<file path="config.mk">
export PLATFORM = asap7
export DESIGN_NAME = irrigation_valve_seq
export DESIGN_NICKNAME = d
export VERILOG_FILES = /design/src/rtl/irrigation_valve_seq.sv
export SDC_FILE = /design/constraint.sdc
export NUM_CORES = 1
export LEC_CHECK = 0
export BUFFER_PORTS_ARGS = -buffer_cell BUFx2_ASAP7_75t_R
export CAP_MARGIN = 0
export CORE_ASPECT_RATIO = 1.4
export CORE_MARGIN = 1
export CORE_UTILIZATION = 31
export CORNER = TC
export DETAILED_ROUTE_END_ITERATION = 12
export GPL_ROUTABILITY_DRIVEN = 0
export PLACE_DENSITY_LB_ADDON = 0.3
export RECOVER_POWER = 25
export SYNTH_ARGS = -nofsm -noshare
export SYNTH_HDL_FRONTEND = slang
export SYNTH_SLANG_ARGS = --single-unit
</file>
<file path="constraint.sdc">
# times in ps, capacitances in fF
create_clock -name clk -period 284 [get_ports clk]
set_input_delay 71 -clock clk [delete_from_list [all_inputs] [get_ports clk]]
set_output_delay 71 -clock clk [all_outputs]
set_load 1 [all_outputs]
</file>
<file path="src/rtl/irrigation_valve_seq.sv">
// irrigation_valve_seq
//
// Sequences one irrigation channel at a time through a valve/pump run:
//   IDLE  -> pick a channel (sprinkler > drip > specific), latch it
//   OPEN  -> latched valve open, pump off, for PUMP_DELAY cycles
//   RUN   -> latched valve and pump on, counting pump-on cycles
//   CLOSE -> pump off, latched valve still open, for PUMP_DELAY cycles
//   COOL  -> everything off for COOLDOWN cycles, then back to IDLE
//
// A run ends on an empty tank (checked first, ignores MIN_ON), on reaching
// MAX_ON pump-on cycles (timeout), or when the latched request drops after
// at least MIN_ON pump-on cycles.
//
// Optional feature macro: IRRIGATION_VALVE_SEQ_TIMEOUT_EN
//   defined   : MAX_ON limit, sticky timeout_alarm and per-channel lockout
//               (a timed-out channel is skipped until its request is seen low)
//   undefined : runs are not limited by MAX_ON, timeout_alarm is tied to 0
//               and there is no lockout
//
// Parameters:
//   PUMP_DELAY  valve-to-pump and pump-to-valve delay in cycles
//   MIN_ON      minimum pump-on cycles per run (unless the tank empties)
//   MAX_ON      maximum pump-on cycles per run
//   COOLDOWN    forced idle cycles after every run
//   CNT_W       width of the shared phase counter
//
// Ports:
//   clk              rising-edge clock
//   reset            synchronous active-high reset
//   sprinkler_req    sprinkler channel demand
//   drip_req         drip channel demand
//   specific_req     specific-zone channel demand
//   water_box[1:0]   tank level, 2'b00 = empty
//   sprinkler_valve  valve drives, at most one high at a time
//   drip_valve
//   specific_valve
//   pump             pump drive, only ever high together with a valve
//   busy             high in every state except IDLE
//   timeout_alarm    sticky flag, set when a run hits MAX_ON
//   state_dbg[2:0]   current FSM state (0 IDLE, 1 OPEN, 2 RUN, 3 CLOSE, 4 COOL)
//
// Handshake note: there is no valid/ready pairing here. Requests are level
// demands sampled only in IDLE (plus the latched one while in RUN); outputs
// are Moore levels decoded from registered state.

module irrigation_valve_seq #(
  parameter int unsigned PUMP_DELAY = 4,
  parameter int unsigned MIN_ON     = 8,
  parameter int unsigned MAX_ON     = 64,
  parameter int unsigned COOLDOWN   = 16,
  parameter int unsigned CNT_W      = 8
) (
  input  logic       clk,
  input  logic       reset,
  input  logic       sprinkler_req,
  input  logic       drip_req,
  input  logic       specific_req,
  input  logic [1:0] water_box,
  output logic       sprinkler_valve,
  output logic       drip_valve,
  output logic       specific_valve,
  output logic       pump,
  output logic       busy,
  output logic       timeout_alarm,
  output logic [2:0] state_dbg
);

  typedef enum logic [2:0] {
    S_IDLE  = 3'd0,
    S_OPEN  = 3'd1,
    S_RUN   = 3'd2,
    S_CLOSE = 3'd3,
    S_COOL  = 3'd4
  } state_t;

  localparam logic [CNT_W-1:0] CNT_SAT = '1;
  localparam longint unsigned CNT_LIMIT = (64'd1 << CNT_W) - 64'd1;

  // Elaboration-time guard: the shared counter must be able to hold every
  // timing parameter, otherwise a phase could never complete.
  if (CNT_W >= 32 || longint'(PUMP_DELAY) > CNT_LIMIT ||
      longint'(MIN_ON) > CNT_LIMIT || longint'(MAX_ON) > CNT_LIMIT ||
      longint'(COOLDOWN) > CNT_LIMIT) begin : g_bad_cnt_w
    $error("irrigation_valve_seq: CNT_W too narrow for timing parameters");
  end

  state_t           state_q, state_d;
  logic [CNT_W-1:0] cnt_q, cnt_d;
  // Latched channel, one-hot: bit0 sprinkler, bit1 drip, bit2 specific.
  logic [2:0]       chan_q, chan_d;

  logic [2:0]       req_vec;
  logic [2:0]       eligible;
  logic [2:0]       pick;
  logic             tank_empty;
  logic             latched_req;
  logic [31:0]      cnt_plus1;
  logic             delay_done;
  logic             min_met;
  logic             cool_done;
  logic             valve_on;

`ifdef IRRIGATION_VALVE_SEQ_TIMEOUT_EN
  logic [2:0]       lock_q, lock_d;
  logic             alarm_q, alarm_d;
  logic             max_hit;
  logic             timeout_now;
`endif

  assign req_vec     = {specific_req, drip_req, sprinkler_req};
  assign tank_empty  = (water_box == 2'b00);
  assign latched_req = |(chan_q & req_vec);

  // The counter holds "cycles already spent in this state"; cnt_plus1 is the
  // count including the current cycle, so a phase of length N ends on the
  // cycle where cnt_plus1 reaches N. A zero-length parameter still costs one
  // cycle in its state.
  assign cnt_plus1  = 32'(cnt_q) + 32'd1;
  assign delay_done = (cnt_plus1 >= PUMP_DELAY);
  assign min_met    = (cnt_plus1 >= MIN_ON);
  assign cool_done  = (cnt_plus1 >= COOLDOWN);

`ifdef IRRIGATION_VALVE_SEQ_TIMEOUT_EN
  assign max_hit  = (cnt_plus1 >= MAX_ON);
  assign eligible = req_vec & ~lock_q;
`else
  assign eligible = req_vec;
`endif

  // Fixed-priority pick among eligible channels.
  always_comb begin
    pick = 3'b000;
    if (eligible[0]) begin
      pick = 3'b001;
    end else if (eligible[1]) begin
      pick = 3'b010;
    end else if (eligible[2]) begin
      pick = 3'b100;
    end
  end

  // Next-state, counter and channel latch.
  always_comb begin
    state_d = state_q;
    chan_d  = chan_q;
    // Saturating increment; any state change overrides this with a clear.
    cnt_d   = (cnt_q == CNT_SAT) ? cnt_q : cnt_q + 1'b1;
`ifdef IRRIGATION_VALVE_SEQ_TIMEOUT_EN
    timeout_now = 1'b0;
`endif

    case (state_q)
      S_IDLE: begin
        cnt_d = '0;
        if (!tank_empty && (eligible != 3'b000)) begin
          chan_d  = pick;
          state_d = S_OPEN;
        end
      end

      S_OPEN: begin
        if (delay_done) begin
          state_d = S_RUN;
          cnt_d   = '0;
        end
      end

      S_RUN: begin
        // Empty tank wins over everything, including MIN_ON.
        if (tank_empty) begin
          state_d = S_CLOSE;
          cnt_d   = '0;
`ifdef IRRIGATION_VALVE_SEQ_TIMEOUT_EN
        end else if (max_hit) begin
          state_d     = S_CLOSE;
          cnt_d       = '0;
          timeout_now = 1'b1;
`endif
        end else if (!latched_req && min_met) begin
          state_d = S_CLOSE;
          cnt_d   = '0;
        end
      end

      S_CLOSE: begin
        if (delay_done) begin
          state_d = S_COOL;
          cnt_d   = '0;
        end
      end

      S_COOL: begin
        if (cool_done) begin
          state_d = S_IDLE;
          cnt_d   = '0;
          chan_d  = 3'b000;
        end
      end

      default: begin
        state_d = S_IDLE;
        cnt_d   = '0;
        chan_d  = 3'b000;
      end
    endcase
  end

  always_ff @(posedge clk) begin
    if (reset) begin
      state_q <= S_IDLE;
      cnt_q   <= '0;
      chan_q  <= 3'b000;
    end else begin
      state_q <= state_d;
      cnt_q   <= cnt_d;
      chan_q  <= chan_d;
    end
  end

`ifdef IRRIGATION_VALVE_SEQ_TIMEOUT_EN
  // A lockout is released by seeing the request low at any clock edge; a
  // fresh timeout on the same edge takes precedence and re-arms it.
  always_comb begin
    lock_d  = (lock_q & req_vec) | (timeout_now ? chan_q : 3'b000);
    alarm_d = alarm_q | timeout_now;
  end

  always_ff @(posedge clk) begin
    if (reset) begin
      lock_q  <= 3'b000;
      alarm_q <= 1'b0;
    end else begin
      lock_q  <= lock_d;
      alarm_q <= alarm_d;
    end
  end

  assign timeout_alarm = alarm_q;
`else
  assign timeout_alarm = 1'b0;
`endif

  // Outputs decode purely from registered state and the one-hot latch, so
  // at most one valve can be high and the pump only runs inside an open
  // window. Reset drops straight to IDLE, closing everything next cycle.
  assign valve_on        = (state_q == S_OPEN) || (state_q == S_RUN) ||
                           (state_q == S_CLOSE);
  assign sprinkler_valve = valve_on & chan_q[0];
  assign drip_valve      = valve_on & chan_q[1];
  assign specific_valve  = valve_on & chan_q[2];
  assign pump            = (state_q == S_RUN) && (chan_q != 3'b000);
  assign busy            = (state_q != S_IDLE);
  assign state_dbg       = state_q;

endmodule
</file>
==> results.ini, run 1 <==
[status]
status=completed

[global_routing]
overflow=0
grt_pass1_vias=900
grt_max_degree=13
grt_pass1_wl_um=372
track_usage=0.0427

[setup_path]
worst_path_largest_cell_delay_ps=80
worst_ep_required_time_ps=327
reg2reg_depth=5
startpoint_type=flop
arrival_ps=318
crit_fanout=7
cp-startpoint=state_dbg[0]
worstPathCellList=INVx1 > AND5x2 > AOI211x1 > AOI21x1 > OA211x2
crit_type=reg2reg
crit-reg2reg-launch=state_dbg[0]
crit_end=cnt_q[1]
crit_path_end_kind=flop
slowest_stage=DFFHQNx1
r2r_slack_ps=9
reg2reg_to=cnt_q[1]

[placed_design]
dp_slack_ps=9.63
io_buffers=14
hpwl_um=187

[detailed_routing]
wl_per_cell_um=1.34
vias=923
drt_iter0_markers=11
totalWireLength_um=234
first_pass_iters=2
viasPerCell=5.27
drc=0
detail-route-antenna-nets=0

[finish]
drive_gt1_frac=0.496
num_antenna_cells=0
fillers=218
final_util=0.410
nets=129
area_growth_pct=26.7

[floorplanning]
die-area_um2=70.5
initial_utilization=0.324
die_x_um=7.39
core_um2=39.0
die-height_um=9.55
rows=27
ios=16

[synthesis]
synthCells=100
syn-num-nets=107
syn_avg_cell_area_um2=0.126
synth_cell_type_count=26
ys_seq_area_frac=0.324
netlist_area_um2=12.6
ys_ff_latch=14
ys_warn_count=1

[cts]
cts_hold_buf=0
htreeDepth=1
cts_tree=built
root_buffer=BUFx2
clock_path_buffers=2
clk_latency_ps=43
cts.clk_slew.worst_paths_ps=27
clock-sinks=14
numCtsBuffers=3

[power]
p_sw_w=0.0000937
p_comb_frac=0.486
vdd_drop_max_v=0.00491
pwr-share-seq=0.360
internal-power_w=0.000147
power_density_nw_per_um2=15000
p_clk_frac=0.154
p_leak_nw=14.6
p_sw_frac=0.390

[sta]
slew_headroom=0.769
hold_viol_final=0
fin_crit_sh=0.970
fmax_ghz=3.63
period_needed_ps=275
setup-violations-final=0
tightest_slew_ps=73.8
drv_slew=0
skew_ps=2.93
setup_ws_ps=8.60
rsz0062_at_grt=true

[worst_hold_path]
hp-class=in2reg

[run]
max-cap-violations=0

[per-stage QoR]
stage	instances	hold WS, ps	instance area [um^2]	setup TNS [ps]	power (W)
after detailed placement	170	75.0	15.4	0	0.000200
after global routing	175	57.5	16.0	-0.701	0.000248
after CTS	175	57.1	15.8	0	0.000236
final	175	56.1	16.0	0	0.000240
after floorplan	100	69.3	12.6	0	0.000181
after global placement	170	74.4	15.4	0	0.000200
[synth_stat cells]
library cell | n | area, um^2
DFFHQNx1 | 14 | 4.08
INVx1 | 11 | 0.481
OA21x2 | 11 | 1.12
AND3x1 | 9 | 0.787
NAND2x1 | 8 | 0.700
OR3x1 | 5 | 0.437
AND2x2 | 4 | 0.350
NOR2x1 | 4 | 0.350
OR2x2 | 4 | 0.350
AND4x2 | 3 | 0.350
AOI21x1 | 3 | 0.350
BUFx2 | 3 | 0.219
XOR2x2 | 3 | 0.481
AND4x1 | 2 | 0.204
AND5x1 | 2 | 0.233
AND5x2 | 2 | 0.583
AOI211x1 | 2 | 0.350
OA211x2 | 2 | 0.233
AO21x1 | 1 | 0.0875
AO222x2 | 1 | 0.175
BUFx6f | 1 | 0.146
INVx2 | 1 | 0.0583
OA31x2 | 1 | 0.219
OAI21x1 | 1 | 0.117
OR4x1 | 1 | 0.102
TIELOx1 | 1 | 0.0437
[critical path: cells and delay by family (launching register included)]
family | cells | cell delay [ps]
buf+inv | 1 | 31
flops | 1 | 80
simple gates | 1 | 32
compound gates | 3 | 130
[kinds of logic after synthesis]
logic type,after synthesis,share of synthesized area
other cells,1,0.00347
xor+xnor,3,0.0382
flops,14,0.324
simple gates,44,0.353
buf+inv,16,0.0717
compound gates,22,0.210
[power groups by stage]
stage	Clock [W]	Sequential, W	Combinational [W]
floorplan	0	0.0000819	0.0000992
global placement	0	0.0000867	0.000114
detailed placement	0	0.0000869	0.000113
CTS	0.0000372	0.0000843	0.000115
global route	0.0000389	0.0000874	0.000122
finish	0.0000371	0.0000866	0.000117
[layer usage]
metal  global-route usage  vias to the layer above  wire [um]
M4                 0.0167                       13         15
M7                      0                        -          0
M6                      0                        0          0
M2                 0.0861                      489         84
M1                      -                      391          -
M3                 0.0879                       30        126
M5                 0.0162                        0          8
[timing repair]
action | CTS | global route
setup buffers | 1 | 0
endpoints found under the setup margin | 4 | 4
gates resized for setup | 1 | 4
pin swaps | 0 | 0
[how the worst min path moves through the flow]
stage	start	endpoint	slack [ps]	cells after the start
global route	reset	cnt_q[7]	57	3
detailed placement	cnt_q[0]	cnt_q[0]	75	1
finish	reset	cnt_q[7]	56	3
global placement	cnt_q[0]	cnt_q[0]	74	1
floorplan	cnt_q[7]	cnt_q[7]	69	1
CTS	reset	cnt_q[7]	57	3
[layout make-up]
cell class	count	area [um^2]	share of cell area
Inverter	12	0.539	0.0338
Tap cell	54	1.57	0.0985
Clock buffer	4	0.335	0.0210
Tie cell	1	0.0437	0.00274
Sequential cell	14	4.10	0.256
Multi-Input combinational cell	69	7.70	0.482
Timing Repair Buffer	21	1.69	0.106
[flip-flops by register name (all words and copies together) (netlist names)]
| signal | flops |
|---|---|
| cnt_q | 8 |
| state_dbg | 3 |
| chan_q | 3 |
[cells in the final DEF, fill, tap and decap left out, types with 2 or more instances in the layout]
cell and count:
OA211x2 2, AND5x1 2, OR2x2 4, BUFx2 17
NAND2x2 2, AND4x2 3, AOI211x1 2, AND5x2 2
INVx1 11, AND3x1 9, DFFHQNx1 13, NOR2x1 4
XOR2x2 3, OR3x1 5, AOI21x1 3, AND2x2 4
BUFx3 6, NAND2x1 6, OA21x2 11, AND4x1 2
Note: power is estimated with default switching activity, not from simulation.
==> inputs of run 2 (changes only) <==
--- a/config.mk
+++ b/config.mk
@@ -7,6 +7,8 @@
 export LEC_CHECK = 0
 export BUFFER_PORTS_ARGS = -buffer_cell BUFx2_ASAP7_75t_R
 export CAP_MARGIN = 0
+export CELL_PAD_IN_SITES_DETAIL_PLACEMENT = 2
+export CELL_PAD_IN_SITES_GLOBAL_PLACEMENT = 2
 export CORE_ASPECT_RATIO = 1.4
 export CORE_MARGIN = 1
 export CORE_UTILIZATION = 31
==> run 2 against run 1 <==
  * Cell area grew 1.4%
  * Cell count grew 1.7%
  * Wire length grew 25%
  * Die area is the same
  * Sequential share of layout area shrank 0.35 points
  * Fmax grew 0.15%
  * Critical path depth shrank 2
  * Worst setup slack gained 0.42 ps
  * Non-clock buffer count grew 3
  * Flip-flop and latch count is the same
==> results.ini, run 2 (synthesized netlist as in run 1, its figures left out) <==
[finish]
num_antenna_cells=0  ; unchanged
layout.cells.non_filler=178  ; +1.7%
drive_gt1_frac=0.500  ; +0.00413
layout_commonest_cell=BUFx2
final_util=0.416  ; +0.00561
largest_register=cnt_q
area_growth_pct=28.4
final_cell_area_um2=16.2  ; +1.4%
nets=132  ; +2.3%
final_cell_mix=17 x BUFx2, 13 x DFFHQNx1, 11 x INVx1, 11 x OA21x2, 9 x AND3x1
largest_reg_flops=8  ; unchanged

[setup_path]
crit_fanout=6  ; -1
startpoint_type=flop
crit_path_end_kind=output pin
worst_path_largest_cell_delay_ps=81  ; about the same
worst-path-buf-inv=1  ; unchanged
slowest_stage=DFFHQNx2
worst_ep_required_time_ps=213  ; -114 ps
worstPathCellList=NAND2x2 > AND3x1 > BUFx2
arrival_ps=204  ; -114 ps
crit_type=reg2out
path_delay_family=flip-flops

[floorplanning]
rows=27  ; unchanged
die_x_um=7.39  ; unchanged
core_um2=39.0  ; unchanged
die-area_um2=70.5  ; unchanged
ios=16  ; unchanged
initial_utilization=0.324  ; unchanged
die-height_um=9.55  ; unchanged

[cts]
cts.clk_slew.worst_paths_ps=28  ; about the same
cts_hold_buf=0  ; unchanged
htreeDepth=1  ; unchanged
clock_path_buffers=2  ; unchanged
root_buffer=BUFx2
numCtsBuffers=3  ; unchanged
clock-sinks=14  ; unchanged
clk_latency_ps=44  ; about the same
cts_tree=built

[sta]
setup-violations-final=0  ; unchanged
setup_ws_ps=9.02  ; +0.418 ps
slew_headroom=0.774  ; +0.00495
hold_viol_final=0  ; unchanged
rsz0062_at_grt=false
finalSetupTns_ps=0  ; unchanged
tightest_slew_ps=72.3  ; -1.58 ps
skew_ps=3.57  ; +0.644 ps
drv_slew=0  ; unchanged
fin_crit_sh=0.968  ; -0.00147
period_needed_ps=275  ; -0.418 ps
fmax_ghz=3.64  ; +0.15%

[placed_design]
dp_slack_ps=6.05  ; -3.58 ps
hpwl_um=240  ; +28%
placedInstanceArea_um2=15.5  ; +0.57%
post-place-cells=171  ; +0.59%
io_buffers=14  ; unchanged

[worst_hold_path]
hp-class=in2reg

[global_routing]
grt_pass1_vias=1028  ; +14%
grt_pass1_wl_um=486  ; +31%
grt_max_degree=16  ; +3
track_usage=0.0575  ; +0.0148
overflow=0  ; unchanged

[power]
power_density_nw_per_um2=15200  ; +1.1%
p_leak_nw=15.1  ; +3.5%
vdd_drop_max_v=0.00509  ; +3.6%

[detailed_routing]
detail-route-antenna-nets=0  ; unchanged
wl_m4_um=13  ; -13%
drc=0  ; unchanged
totalWireLength_um=292  ; +25%
drt_iter0_markers=7  ; -4
viasPerCell=5.42  ; +2.8%
first_pass_iters=3  ; +1
wl_per_cell_um=1.64  ; +23%
vias=965  ; +4.6%
wl_m3_um=171  ; +36%
m2Wirelength_um=88  ; +4.8%

[run]
max-cap-violations=0  ; unchanged

[status]
status=completed

-- run 2: cell count changes in the layout (fill, tap and decap cells not counted) --
cell / change
NAND2x2: -1
BUFx4: +1
NAND2x1: +1
BUFx3: +2
-- run 2: what timing repair did --
action | in CTS | in global routing
gates resized for setup | 3 | 1
setup buffers | 0 | 3
pin swaps | 0 | 4
endpoints found under the setup margin | 4 | 6
-- run 2: through the flow --
stage | hold WS (ps) | power (W)
after floorplan | 69.3 | 0.000181
after global placement | 77.9 | 0.000207
after detailed placement | 78.5 | 0.000208
after CTS | 58.6 | 0.000248
after global routing | 59.7 | 0.000257
final | 59.5 | 0.000246
-- run 2: final cells by class --
class / count / area [um^2]
Sequential cell: 14 / 4.10
Clock buffer: 4 / 0.335
Timing Repair Buffer: 24 / 1.97
Fill cell: 263 / 22.8
Inverter: 12 / 0.539
Tap cell: 54 / 1.57
Tie cell: 1 / 0.0437
Multi-Input combinational cell: 69 / 7.64
-- run 2: path summary, 6_finish.rpt --
kind | from | end | slack [ps] | cells after the start
worst max-delay path | state_dbg[1] | specific_valve | 9 | 3
worst min-delay path | reset | cnt_q[7] | 60 | 3
worst max register to register | cnt_q[5] | cnt_q[6] | 16 | 5
worst min register to register | cnt_q[0] | cnt_q[0] | 78 | 1
-- run 2: worst reg2reg max path, stage by stage, from the launching register on --
cell and delay (ps):
DFFHQNx1 63, AND5x2 46, AND5x1 44, AOI211x1 27, AOI21x1 42, AND3x1 35
-- run 2: routing by layer --
| metal | GRT usage | share of wire |
|---|---|---|
| M3 | 0.132 | 0.59 |
| M4 | 0.0167 | 0.045 |
| M7 | 0 | 0 |
| M6 | 0 | 0 |
| M2 | 0.0984 | 0.30 |
| M5 | 0.0281 | 0.062 |
-- run 2: power breakdown --
group	switching, W	leakage (nW)	internal [W]
Combinational	0.0000635	11.6	0.0000596
Sequential	0.0000127	3.14	0.0000730
Clock	0.0000204	0.341	0.0000173
Total	0.0000965	15.1	0.000150
==> inputs of run 3 (changes only) <==
--- a/config.mk
+++ b/config.mk
@@ -9,7 +9,7 @@
 export CAP_MARGIN = 0
 export CELL_PAD_IN_SITES_DETAIL_PLACEMENT = 2
 export CELL_PAD_IN_SITES_GLOBAL_PLACEMENT = 2
-export CORE_ASPECT_RATIO = 1.4
+export CORE_ASPECT_RATIO = 1.1
 export CORE_MARGIN = 1
 export CORE_UTILIZATION = 31
 export CORNER = TC
==> run 3 against run 2 <==
  * Non-clock buffer count is 3 lower
  * Cell count is 5.1% lower
  * Count of clock-buffer cells in the layout stayed put
  * Fmax is 0.72% lower
  * Die area is 0.47% lower
  * Critical path depth is 2 higher
  * Sequential share of layout area is 0.82 points higher
  * Total power is 2.1% lower
  * Combinational power is 5% lower
  * Highest routed layer unchanged
==> results.ini, run 3 (synthesized netlist as in run 1, its figures left out) <==
[status]
status=completed

[worst_hold_path]
hp-start=reset
whs_path_depth=3  ; unchanged
holdPathEnd=cnt_q[7]
hp-class=in2reg

[power]
pwr-share-seq=0.356  ; +0.008
p_comb_frac=0.485  ; -0.014
p_clk_frac=0.159  ; +0.006
p_sw_frac=0.397  ; +0.00523
power_density_nw_per_um2=15400  ; +1.1%
p_sw_w=0.0000957  ; -0.83%
design_power_total_w=0.000241  ; -2.1%
internal-power_w=0.000145  ; -3.0%
p_leak_nw=14.3  ; -5.1%
vdd_drop_max_v=0.00244  ; -52%

[setup_path]
startpoint_type=flop
crit-reg2reg-launch=cnt_q[2]
crit_type=reg2reg
crit_path_end_kind=flop
r2r_slack_ps=7  ; -9 ps
worst_ep_required_time_ps=316  ; +103 ps
arrival_ps=309  ; +105 ps
crit_fanout=6  ; unchanged
reg2reg_to=cnt_q[1]
reg2reg_depth=5  ; unchanged

[sta]
fin_crit_sh=0.975  ; +0.00704
slew_headroom=0.762  ; -0.0126
fmax_ghz=3.61  ; -0.72%
tightest_slew_ps=76.3  ; +4.02 ps
setup_ws_ps=7.02  ; -2.00 ps
skew_ps=3.79  ; +0.219 ps
finalSetupTns_ps=0  ; unchanged
period_needed_ps=277  ; +2.00 ps
hold_slack_ps=56.1  ; -3.45 ps
setup-violations-final=0  ; unchanged
drv_slew=0  ; unchanged
hold_viol_final=0  ; unchanged
rsz0062_at_grt=false

[cts]
clock_path_buffers=2  ; unchanged
clock-sinks=14  ; unchanged
cts.clk_slew.worst_paths_ps=29  ; about the same
htreeDepth=1  ; unchanged
cts_setup_buffers=0  ; unchanged
root_buffer=BUFx2
cts_hold_buf=0  ; unchanged
clk_latency_ps=44  ; about the same
numCtsBuffers=3  ; unchanged
cts_tree=built

[detailed_routing]
totalWireLength_um=279  ; -4.5%
first_pass_iters=2  ; -1
vias=958  ; -0.73%
detail-route-antenna-nets=0  ; unchanged
drc=0  ; unchanged
wl_per_cell_um=1.65  ; +0.64%
wl_m3_um=154  ; -9.9%
routed.top_layer=M5
drt_iter0_markers=5  ; -2
wl_m4_um=11  ; -15%
m2Wirelength_um=100  ; +14%
viasPerCell=5.67  ; +4.6%

[floorplanning]
die-area_um2=70.2  ; -0.47%
core_um2=39.2  ; +0.56%
die_x_um=8.08  ; +9.4%
rows=24  ; -11%
initial_utilization=0.322  ; -0.00181
die-height_um=8.69  ; -9.0%
ios=16  ; unchanged

[global_routing]
overflow=0  ; unchanged
grt_pass1_vias=993  ; -3.4%
track_usage=0.0511  ; -0.00638
grt_max_degree=12  ; -4
grt_pass1_wl_um=453  ; -6.8%

[finish]
largest_register=cnt_q
seq_area_um2=4.10  ; unchanged
drive_gt1_frac=0.488  ; -0.0124
largest_reg_flops=8  ; unchanged
layout_commonest_cell=BUFx2
final_cell_mix=17 x BUFx2, 13 x DFFHQNx1, 11 x INVx1, 11 x OA21x2, 9 x AND3x1
fillers=248  ; -5.7%
num_antenna_cells=0  ; unchanged
area_growth_pct=24.4
nets=129  ; -2.3%
multi_input_area_um2=7.64  ; unchanged
layout.cells.non_filler=169  ; -5.1%

[placed_design]
io_buffers=14  ; unchanged
dp_slack_ps=5.18  ; -0.873 ps
hpwl_um=232  ; -3.2%
post-place-cells=165  ; -3.5%

[run]
max-cap-violations=0  ; unchanged

## run 3: cell types whose count changed in the layout (fill, tap and decap cells not counted)
| cell | change |
|---|---|
| BUFx3 | -1 |
| BUFx4 | -1 |
| BUFx6f | -1 |
## run 3: area by class of cell
class / count / area share
Multi-Input combinational cell: 69 / 0.487
Clock buffer: 4 / 0.0214
Inverter: 12 / 0.0344
Tie cell: 1 / 0.00279
Timing Repair Buffer: 21 / 0.104
Tap cell: 48 / 0.0892
Sequential cell: 14 / 0.261
## run 3: worst max-delay path, stage by stage, from the launching register on
cell and delay (ps):
DFFHQNx1 70, OR4x1 57, OR3x1 44, OR2x2 31, NOR2x1 25, OA211x2 35
## run 3: layer usage
| layer | global-route usage | vias up |
|---|---|---|
| M7 | 0 | - |
| M6 | 0 | 0 |
| M4 | 0.0140 | 14 |
| M1 | - | 391 |
| M3 | 0.121 | 30 |
| M5 | 0.0184 | 0 |
| M2 | 0.0909 | 523 |
## run 3: worst max path at each step
stage                    end  cells after the start  slack (ps)    startpoint
finish              cnt_q[1]                      5           7      cnt_q[2]
global route        cnt_q[1]                      5         0.5      cnt_q[2]
CTS                 cnt_q[1]                      5           3      cnt_q[2]
detailed placement  cnt_q[1]                      6           5  water_box[0]
global placement    cnt_q[1]                      6          10  water_box[0]
floorplan           cnt_q[1]                      5          18      cnt_q[4]
## run 3: through the flow
stage | utilization | area (um^2)
2_1_floorplan | - | 12.6
3_3_place_gp | 0.390 | 15.3
3_5_place_dp | 0.390 | 15.3
4_1_cts | 0.400 | 15.7
5_1_grt | 0.400 | 15.7
6_report | 0.400 | 15.7
## run 3: what timing repair did
action / in CTS / in global routing
endpoints found under the setup margin: 3 / 4
pin swaps: 0 / 1
gates resized for setup: 1 / 1
## run 3: power groups by stage
| stage | combinational [W] | clock, W | sequential, W |
|---|---|---|---|
| finish | 0.000117 | 0.0000384 | 0.0000857 |
| global route | 0.000123 | 0.0000396 | 0.0000868 |
| CTS | 0.000118 | 0.0000381 | 0.0000855 |
| detailed placement | 0.000117 | 0 | 0.0000867 |
| global placement | 0.000116 | 0 | 0.0000866 |
| floorplan | 0.0000992 | 0 | 0.0000819 |
